==> src/rtl/armleosoc_axi_pkg.sv <==
// Shared AXI definitions for the armleosoc interconnect blocks:
// arbiter state encoding, AXI response codes and AXI burst encodings.
package armleosoc_axi_pkg;

   // Arbiter FSM: IDLE waits for a request, ACTIVE owns the channel
   // until the B handshake of the granted transaction.
   typedef enum logic [0:0] {
      STATE_IDLE   = 1'b0,
      STATE_ACTIVE = 1'b1
   } arb_state_t;

   localparam logic [1:0] AXI_RESP_OKAY   = 2'b00;
   localparam logic [1:0] AXI_RESP_EXOKAY = 2'b01;
   localparam logic [1:0] AXI_RESP_SLVERR = 2'b10;
   localparam logic [1:0] AXI_RESP_DECERR = 2'b11;

   localparam logic [1:0] AXI_BURST_FIXED = 2'b00;
   localparam logic [1:0] AXI_BURST_INCR  = 2'b01;
   localparam logic [1:0] AXI_BURST_WRAP  = 2'b10;

endpackage

==> src/rtl/armleosoc_rr_arbiter.sv <==
// Combinational rotating-priority picker: returns the first requester
// found scanning ptr, ptr+1, ... (mod N). Shared by the read and write
// arbiters; a ptr tied to zero turns it into a fixed-priority picker.
module armleosoc_rr_arbiter
   import armleosoc_axi_pkg::*;
#(
   parameter int N = 2,
   parameter int W = (N > 1) ? $clog2(N) : 1
) (
   input  logic [N-1:0] req,
   input  logic [W-1:0] ptr,
   output logic [W-1:0] grant,
   output logic         any_req
);

   // Scan from ptr with wrap-around; the first hit wins.
   always_comb begin : scan
      logic [W-1:0] idx;
      idx     = '0;
      grant   = '0;
      any_req = 1'b0;
      for (int k = 0; k < N; k++) begin
         idx = W'((int'(ptr) + k) % N);
         if (!any_req && req[idx]) begin
            any_req = 1'b1;
            grant   = idx;
         end
      end
   end

endmodule

==> src/rtl/armleosoc_axi_write_arbiter.sv <==
// AXI4 write-channel arbiter: shares one downstream AW/W/B channel between
// OPT_NUMBER_OF_HOSTS upstream hosts, one outstanding write at a time.
// A grant covers AW handshake, W burst through WLAST, and the B handshake.
// Build option: define ARMLEOSOC_AXI_WRITE_ARBITER_FIXED_PRIORITY_EN to make
// the lowest-index requester always win (no round-robin pointer).
//
// Handshake rule used on every channel here: a transfer happens in the cycle
// where valid and ready are both high; valid never waits on ready, and while
// the arbiter is IDLE no valid or ready is driven on either side.
module armleosoc_axi_write_arbiter
   import armleosoc_axi_pkg::*;
#(
   parameter int ADDR_WIDTH          = 34,
   parameter int ID_WIDTH            = 4,
   parameter int DATA_WIDTH          = 32,
   parameter int OPT_NUMBER_OF_HOSTS = 2
) (
   input  logic                                       clk,
   input  logic                                       rst_n,

   input  logic [OPT_NUMBER_OF_HOSTS-1:0]             upstream_axi_awvalid,
   output logic [OPT_NUMBER_OF_HOSTS-1:0]             upstream_axi_awready,
   input  logic [OPT_NUMBER_OF_HOSTS*ADDR_WIDTH-1:0]  upstream_axi_awaddr,
   input  logic [OPT_NUMBER_OF_HOSTS*8-1:0]           upstream_axi_awlen,
   input  logic [OPT_NUMBER_OF_HOSTS*3-1:0]           upstream_axi_awsize,
   input  logic [OPT_NUMBER_OF_HOSTS*2-1:0]           upstream_axi_awburst,
   input  logic [OPT_NUMBER_OF_HOSTS-1:0]             upstream_axi_awlock,
   input  logic [OPT_NUMBER_OF_HOSTS*3-1:0]           upstream_axi_awprot,
   input  logic [OPT_NUMBER_OF_HOSTS*ID_WIDTH-1:0]    upstream_axi_awid,

   input  logic [OPT_NUMBER_OF_HOSTS-1:0]             upstream_axi_wvalid,
   output logic [OPT_NUMBER_OF_HOSTS-1:0]             upstream_axi_wready,
   input  logic [OPT_NUMBER_OF_HOSTS*DATA_WIDTH-1:0]  upstream_axi_wdata,
   input  logic [OPT_NUMBER_OF_HOSTS*(DATA_WIDTH/8)-1:0] upstream_axi_wstrb,
   input  logic [OPT_NUMBER_OF_HOSTS-1:0]             upstream_axi_wlast,

   output logic [OPT_NUMBER_OF_HOSTS-1:0]             upstream_axi_bvalid,
   input  logic [OPT_NUMBER_OF_HOSTS-1:0]             upstream_axi_bready,
   output logic [1:0]                                 upstream_axi_bresp,
   output logic [ID_WIDTH-1:0]                        upstream_axi_bid,

   output logic                                       downstream_axi_awvalid,
   input  logic                                       downstream_axi_awready,
   output logic [ADDR_WIDTH-1:0]                      downstream_axi_awaddr,
   output logic [7:0]                                 downstream_axi_awlen,
   output logic [2:0]                                 downstream_axi_awsize,
   output logic [1:0]                                 downstream_axi_awburst,
   output logic                                       downstream_axi_awlock,
   output logic [2:0]                                 downstream_axi_awprot,
   output logic [ID_WIDTH-1:0]                        downstream_axi_awid,

   output logic                                       downstream_axi_wvalid,
   input  logic                                       downstream_axi_wready,
   output logic [DATA_WIDTH-1:0]                      downstream_axi_wdata,
   output logic [(DATA_WIDTH/8)-1:0]                  downstream_axi_wstrb,
   output logic                                       downstream_axi_wlast,

   input  logic                                       downstream_axi_bvalid,
   output logic                                       downstream_axi_bready,
   input  logic [1:0]                                 downstream_axi_bresp,
   input  logic [ID_WIDTH-1:0]                        downstream_axi_bid
);

   localparam int DATA_STROBES = DATA_WIDTH / 8;
   localparam int N            = OPT_NUMBER_OF_HOSTS;
   localparam int HOST_CLOG2   = $clog2(OPT_NUMBER_OF_HOSTS);

   arb_state_t              state_q,  state_d;
   logic [HOST_CLOG2-1:0]   grant_q,  grant_d;
   logic                    awdone_q, awdone_d;
   logic                    wdone_q,  wdone_d;

   logic [HOST_CLOG2-1:0]   arb_ptr;
   logic [HOST_CLOG2-1:0]   arb_grant;
   logic                    arb_any;

`ifdef ARMLEOSOC_AXI_WRITE_ARBITER_FIXED_PRIORITY_EN
   // Scanning always starts at host 0, so the lowest index wins.
   assign arb_ptr = '0;
`else
   logic [HOST_CLOG2-1:0]   rr_ptr_q, rr_ptr_d;
   assign arb_ptr = rr_ptr_q;
`endif

   armleosoc_rr_arbiter #(
      .N (N),
      .W (HOST_CLOG2)
   ) u_rr_arbiter (
      .req     (upstream_axi_awvalid),
      .ptr     (arb_ptr),
      .grant   (arb_grant),
      .any_req (arb_any)
   );

   // State register: everything clears at once when rst_n drops.
   always_ff @(posedge clk or negedge rst_n) begin
      if (!rst_n) begin
         state_q  <= STATE_IDLE;
         grant_q  <= '0;
         awdone_q <= 1'b0;
         wdone_q  <= 1'b0;
`ifndef ARMLEOSOC_AXI_WRITE_ARBITER_FIXED_PRIORITY_EN
         rr_ptr_q <= '0;
`endif
      end else begin
         state_q  <= state_d;
         grant_q  <= grant_d;
         awdone_q <= awdone_d;
         wdone_q  <= wdone_d;
`ifndef ARMLEOSOC_AXI_WRITE_ARBITER_FIXED_PRIORITY_EN
         rr_ptr_q <= rr_ptr_d;
`endif
      end
   end

   // Next state: grant in IDLE, track AW/W completion, release on B.
   always_comb begin
      state_d  = state_q;
      grant_d  = grant_q;
      awdone_d = awdone_q;
      wdone_d  = wdone_q;
`ifndef ARMLEOSOC_AXI_WRITE_ARBITER_FIXED_PRIORITY_EN
      rr_ptr_d = rr_ptr_q;
`endif
      case (state_q)
         STATE_IDLE: begin
            if (arb_any) begin
               state_d  = STATE_ACTIVE;
               grant_d  = arb_grant;
               awdone_d = 1'b0;
               wdone_d  = 1'b0;
            end
         end
         STATE_ACTIVE: begin
            if (downstream_axi_awvalid && downstream_axi_awready)
               awdone_d = 1'b1;
            if (downstream_axi_wvalid && downstream_axi_wready && downstream_axi_wlast)
               wdone_d = 1'b1;
            if (downstream_axi_bvalid && downstream_axi_bready) begin
               state_d  = STATE_IDLE;
               awdone_d = 1'b0;
               wdone_d  = 1'b0;
`ifndef ARMLEOSOC_AXI_WRITE_ARBITER_FIXED_PRIORITY_EN
               rr_ptr_d = (grant_q == HOST_CLOG2'(N - 1)) ? '0 : grant_q + 1'b1;
`endif
            end
         end
         default: state_d = STATE_IDLE;
      endcase
   end

   // Outputs: payload muxed from the granted slice; handshakes gated by
   // state and the done flags so each channel transfers exactly once.
   always_comb begin
      upstream_axi_awready   = '0;
      upstream_axi_wready    = '0;
      upstream_axi_bvalid    = '0;
      downstream_axi_awvalid = 1'b0;
      downstream_axi_wvalid  = 1'b0;
      downstream_axi_bready  = 1'b0;

      downstream_axi_awaddr  = '0;
      downstream_axi_awlen   = '0;
      downstream_axi_awsize  = '0;
      downstream_axi_awburst = '0;
      downstream_axi_awlock  = 1'b0;
      downstream_axi_awprot  = '0;
      downstream_axi_awid    = '0;
      downstream_axi_wdata   = '0;
      downstream_axi_wstrb   = '0;
      downstream_axi_wlast   = upstream_axi_wlast[grant_q];
      for (int h = 0; h < N; h++) begin
         if (grant_q == HOST_CLOG2'(h)) begin
            downstream_axi_awaddr  = upstream_axi_awaddr[h*ADDR_WIDTH +: ADDR_WIDTH];
            downstream_axi_awlen   = upstream_axi_awlen[h*8 +: 8];
            downstream_axi_awsize  = upstream_axi_awsize[h*3 +: 3];
            downstream_axi_awburst = upstream_axi_awburst[h*2 +: 2];
            downstream_axi_awlock  = upstream_axi_awlock[h];
            downstream_axi_awprot  = upstream_axi_awprot[h*3 +: 3];
            downstream_axi_awid    = upstream_axi_awid[h*ID_WIDTH +: ID_WIDTH];
            downstream_axi_wdata   = upstream_axi_wdata[h*DATA_WIDTH +: DATA_WIDTH];
            downstream_axi_wstrb   = upstream_axi_wstrb[h*DATA_STROBES +: DATA_STROBES];
         end
      end

      if (state_q == STATE_ACTIVE) begin
         downstream_axi_awvalid        = upstream_axi_awvalid[grant_q] && !awdone_q;
         upstream_axi_awready[grant_q] = downstream_axi_awready && !awdone_q;
         downstream_axi_wvalid         = upstream_axi_wvalid[grant_q] && !wdone_q;
         upstream_axi_wready[grant_q]  = downstream_axi_wready && !wdone_q;
         if (awdone_q && wdone_q) begin
            upstream_axi_bvalid[grant_q] = downstream_axi_bvalid;
            downstream_axi_bready        = upstream_axi_bready[grant_q];
         end
      end
   end

   // Write response travels back unchanged; only bvalid is steered.
   assign upstream_axi_bresp = downstream_axi_bresp;
   assign upstream_axi_bid   = downstream_axi_bid;

endmodule
==> config.mk <==
export PLATFORM = ihp-sg13g2
export DESIGN_NAME = armleosoc_axi_write_arbiter
export DESIGN_NICKNAME = d
export VERILOG_FILES = /design/src/rtl/armleosoc_axi_pkg.sv /design/src/rtl/armleosoc_rr_arbiter.sv /design/src/rtl/armleosoc_axi_write_arbiter.sv
export SDC_FILE = /design/constraint.sdc
export NUM_CORES = 1
export LEC_CHECK = 0
export ABC_AREA = 0
export CORE_AREA = 25 25 88 91
export CTS_CLUSTER_DIAMETER = 80
export DETAILED_ROUTE_END_ITERATION = 10
export DIE_AREA = 0 0 113 116
export DONT_BUFFER_PORTS = 1
export PLACE_DENSITY_LB_ADDON = 0.25
export SLEW_MARGIN = 20
export SYNTH_ARGS = -nofsm -noshare
export SYNTH_HDL_FRONTEND = slang
export SYNTH_HIERARCHICAL = 1
export SYNTH_SLANG_ARGS = --single-unit
==> constraint.sdc <==
create_clock -name clk -period 1.5 [get_ports clk]
set_clock_uncertainty 0.1 [all_clocks]
set_input_delay 0.15 -clock clk [delete_from_list [all_inputs] [get_ports clk]]
set_output_delay 0.15 -clock clk [all_outputs]
set_load 0.05 [all_outputs]
# ---- After elaboration in Yosys (flattened, before gate mapping)
# Index checks and enable logic that the tools add are counted.
dict set report totals {
  ff_bits 5
  inputBits 201
  output_inout_bits 107
}
dict set report op_classes {
  n_addsub 2
  n_lt_le_gt_ge 4
  n_eq_ne 3
  mux 46
  bitwise 4
  n_reduce_logical 18
}
# cell n
set op_table {}
lappend op_table {{34-bit two-way mux} 1}
lappend op_table {{32-bit two-way mux} 1}
lappend op_table {{1-bit two-way mux} 30}
lappend op_table {{1-bit logical AND} 11}
lappend op_table {{2-bit two-way mux} 5}
lappend op_table {{4-bit two-way mux} 2}
lappend op_table {{8-bit two-way mux} 1}
lappend op_table {{2-bit AND reduction} 4}
lappend op_table {{2-bit AND} 3}
lappend op_table {{1-bit by 2-bit less-than comparator with 1-bit output (second input constant)} 3}
lappend op_table {{3-bit two-way mux} 2}
lappend op_table {{3-bit by 1-bit inequality test with 1-bit output (second input constant)} 2}
lappend op_table {{1-bit case mux with 2 select lines} 3}
lappend op_table {{1-bit zero test} 3}
lappend op_table {{1-bit adder (second input constant)} 2}
lappend op_table {{2-bit inequality test (second input constant)} 1}
lappend op_table {{1-bit demux with 1-bit select} 1}
lappend op_table {{1-bit greater-or-equal comparator (second input constant)} 1}
lappend op_table {{1-bit inverter} 1}

# ---- Longest topological paths before layout
dict set report logic_depth {
  depth_word 9
  ltp_mapped 5
}

# ---- Modules after synthesis
# Netlist, hierarchy kept.
# mod n_inst cells_per_inst area_each_um2 seq_area_each_um2
set by_module_without_submodules {}
lappend by_module_without_submodules {armleosoc_axi_write_arbiter 1 147 2500.2 244.9}
lappend by_module_without_submodules {armleosoc_rr_arbiter 1 3 27.2 0.0}

# ---- Worst setup path before layout
# No wires, ideal clock.
dict set report synth_timing {
  path_type {register to output}
  start {register grant_q}
  end {output port upstream_axi_awready[0]}
  arrival_ps 823
  setup_slack_ps 427
  path_stages_with_launch 6
  path_buffers 4
  cell_sequence {dfrbpq_1 > buf_8 > buf_8 > buf_8 > buf_8 > nor2_1}
}
dict set report synth_via {
  elab_chain_cells 6
}
# element line
set synth_rtl {}
lappend synth_rtl {{start, declared} armleosoc_axi_write_arbiter.sv:69} ;# logic [HOST_CLOG2-1:0] grant_q, grant_d;
lappend synth_rtl {{start signal, assigned} armleosoc_axi_write_arbiter.sv:107} ;# grant_q <= grant_d;
lappend synth_rtl {{1-bit by 2-bit less-than comparator with 1-bit output (implied by the code) / 1-bit greater-or-equal comparator (equally long branches)} armleosoc_axi_write_arbiter.sv:188} ;# upstream_axi_awready[grant_q] = downstream_axi_awready && !awdone_q;
lappend synth_rtl {{1-bit logical AND} armleosoc_axi_write_arbiter.sv:188}
lappend synth_rtl {{1-bit two-way mux (implied by the code)} armleosoc_axi_write_arbiter.sv:188}
lappend synth_rtl {{1-bit demux with 1-bit select *} armleosoc_axi_write_arbiter.sv:188}
lappend synth_rtl {{2-bit AND (no line) *} --}
lappend synth_rtl {{2-bit two-way mux *} armleosoc_axi_write_arbiter.sv:186} ;# if (state_q == STATE_ACTIVE) begin
lappend synth_rtl {{end, declared} armleosoc_axi_write_arbiter.sv:22} ;# output logic [OPT_NUMBER_OF_HOSTS-1:0] upstream_axi_awready,
# Mark *: on every way between the ends. The rest lies on a longest branch, timed or not.

# ---- Final worst setup path
dict set report layout_timing {
  start {register grant_q}
  end {output port downstream_axi_awaddr[33]}
}
dict set report layout_via {
  elab_chain_cells 1
}
# element line
set layout_rtl {}
lappend layout_rtl {{34-bit two-way mux} armleosoc_axi_write_arbiter.sv:173} ;# if (grant_q == HOST_CLOG2'(h)) begin
lappend layout_rtl {{end, declared} armleosoc_axi_write_arbiter.sv:44} ;# output logic [ADDR_WIDTH-1:0] downstream_axi_awaddr,
# No other way between the ends.

==> flow_summary.yaml <==
floorplanning:
  core_um2: 4010
  die_w_um: 113
  start_util: 0.630
  die-area_um2: 13100
  tapCellCount: 0
  num_rows: 17
  fp.dieH_um: 116
  io_pins: 308
clock_network:
  clock_sinks: 5
  clockBufferDepth: 2
  clk_latency_ps: 150
  cts_setup_buffers: 0
  cts_buffers: 3
  cts_max_level: 1
  clk_pin_slew_ps: 40
  cts_tree: "done"
  root_buffer: "buf_2"
worst_setup_path:
  r2r_slack_ps: 300
  path_max_fanout: 8
  r2r_end: "wdone_q"
  cp_data_arrival_time_ps: 1200
  crit_top_cell: "buf_1"
  reg2regPathDepth: 6
  setup.worst_path.start_class: "register"
  path_cells: "buf_2, buf_1, buf_1, mux2_2"
  worstReg2RegStart: "grant_q"
  worstPathRequired_ps: 1250
  critPathKind: "register to output pin"
  crit_slowest_cell: "mux2_2"
  cp_slowest_stage_delay_ps: 310
  endpoint_kind: "output pin"
global_route:
  gr-total-overflow: 0
  track_usage: 0.160
  antenna_found_initial: 0
  grt_pass1_wl_um: 20300
  grt_pass1_vias: 1597
  grt_max_degree: 9
detailed_routing:
  routedWlPerCell_um: 80.7
  vias: 1635
  routed_via_density: 8.01
  metal3_length_um: 7640
  wl_metal2_um: 7410
  drcViolationCount: 0
  drt_iter0_markers: 167
  dr.pass1.iters: 4
  wl_metal4_um: 1400
  maxUsedRoutingLayer: "Metal5"
  finalWirelength_um: 16500
  ant_nets: 0
place:
  placed_cells: 199
  globalplace.congestion: 0.751
  io_buffer_count: 0
  hpwl_um: 15500
run_status:
  status: "completed"
power:
  power_density_nw_per_um2: 1150
  ir_drop_uv: 9090
  total_power_mw: 4.19
  p_leak_nw: 76.3
yosys:
  synth_seq_cells: 5
  syn-instance-count: 150
  syn_nets: 351
  netlist_top_cells_area: "mux2_1 (69%), dfrbpq_1 (9.7%), buf_4 (4.6%)"
  yosysWarnings: 4
  synth_area_um2: 2530
  syn_avg_cell_area_um2: 16.8
  synth_top_area_share: 0.689
  yosysSeqAreaShare: 0.0969
  synth_area_leader_cell: "mux2_1"
  synth_cell_types: 19
hold_path:
  hold_depth: 2
  hold_path_class: "input pin to register"
  hold_end: "awdone_q"
  min_from: "downstream_axi_awready"
sta:
  drv_fanout: 0
  setup_viol: 0
  fin_crit_sh: 0.969
  fmax_ghz: 0.688
  drv_slew: 0
  hold_violations: 0
  relSlewSlack: 0.898
  tightest_slew_ps: 255
  period_minus_slack_ps: 1450
job:
  drv_cap: 0
final_layout:
  num_antenna_cells: 0
  drive_above_1_share: 0.343
  final_cell_mix: "mux2_1 (88), buf_8 (50), buf_2 (10), buf_1 (9), mux2_2 (8)"
  layout_commonest_cell: "mux2_1"
  syn_to_final_growth_pct: 44.8
  nets: 406
  instances_no_fill: 204
[flip-flops by register name, summed over array words and instances, names as in the netlist]
register	cells
arb_ptr	1
awdone_q	1
wdone_q	1
state_q	1
grant_q	1
[worst max-delay path by stage]
stage / start / endpoint / slack, ps
6_report: grant_q / downstream_axi_awaddr[33] / 50
4_1_cts: grant_q / downstream_axi_awaddr[33] / 40
3_3_place_gp: grant_q / downstream_axi_awaddr[18] / 240
5_1_grt: grant_q / downstream_axi_awaddr[33] / -7
2_1_floorplan: grant_q / upstream_axi_awready[0] / 430
3_5_place_dp: grant_q / downstream_axi_wdata[12] / 140
[per-stage QoR]
stage / hold slack, ps / TNS, ps / utilization / cell area (µm²) / setup WS (ps)
3_3_place_gp: 150 / 0 / 0.893 / 3580 / 237
6_report: 26.5 / 0 / 0.913 / 3660 / 45.9
2_1_floorplan: 147 / 0 / - / 2530 / 427
4_1_cts: 26.9 / 0 / 0.906 / 3630 / 42.7
5_1_grt: 39.8 / -38.2 / 0.913 / 3660 / -6.54
3_5_place_dp: 149 / 0 / 0.893 / 3580 / 142
[cell type report]
| class | count | area (µm²) |
|---|---|---|
| fill | 94 | 350 |
| inverter | 2 | 10.9 |
| timing repair buffer | 68 | 1340 |
| multi-input combinational | 125 | 2030 |
| sequential | 5 | 245 |
| clock buffer | 3 | 27.2 |
| clock inverter | 1 | 5.44 |
[critical path, delay by kind of cell, from the launching register on]
family	cells	cell delay (ps)
flops	1	210
buf+inv	3	530
mux	1	310
[per-layer routing]
layer   global-route usage  vias up
Metal3               0.246      118
Metal2               0.372      859
Metal4              0.0366        2
Metal5                   0        -
Metal1                   -      656
[repair_timing]
item / in CTS / in global routing
hold endpoints to repair: 5 / 0
setup endpoints to repair: 10 / 27
gates resized for setup: 3 / 12
hold buffers: 1 / 0
[report_power, final]
group / internal [mW] / switching, mW / total (mW)
Sequential: 0.253 / 0.0313 / 0.284
Clock: 0.0414 / 0.0398 / 0.0812
Combinational: 1.64 / 2.19 / 3.83
[synth_stat cells (all sizes together)]
master,n
inv,2
o21ai,4
buf,18
nand3,2
nor2,3
and4,2
mux2,96
nand2,5
dfrbpq,5
a21oi,1
nand2b,1
or2,1
and3,2
a221oi,1
and2,4
nor2b,3
[cells by family (layout without fill, tap and decap cells)]
group,Yosys count,count (layout),share of synthesized area
mux,96,96,0.689
buf+inv,20,74,0.105
simple gates,23,23,0.0854
compound gates,6,6,0.0237
flops,5,5,0.0969
Power figures use the tool's default switching activity.
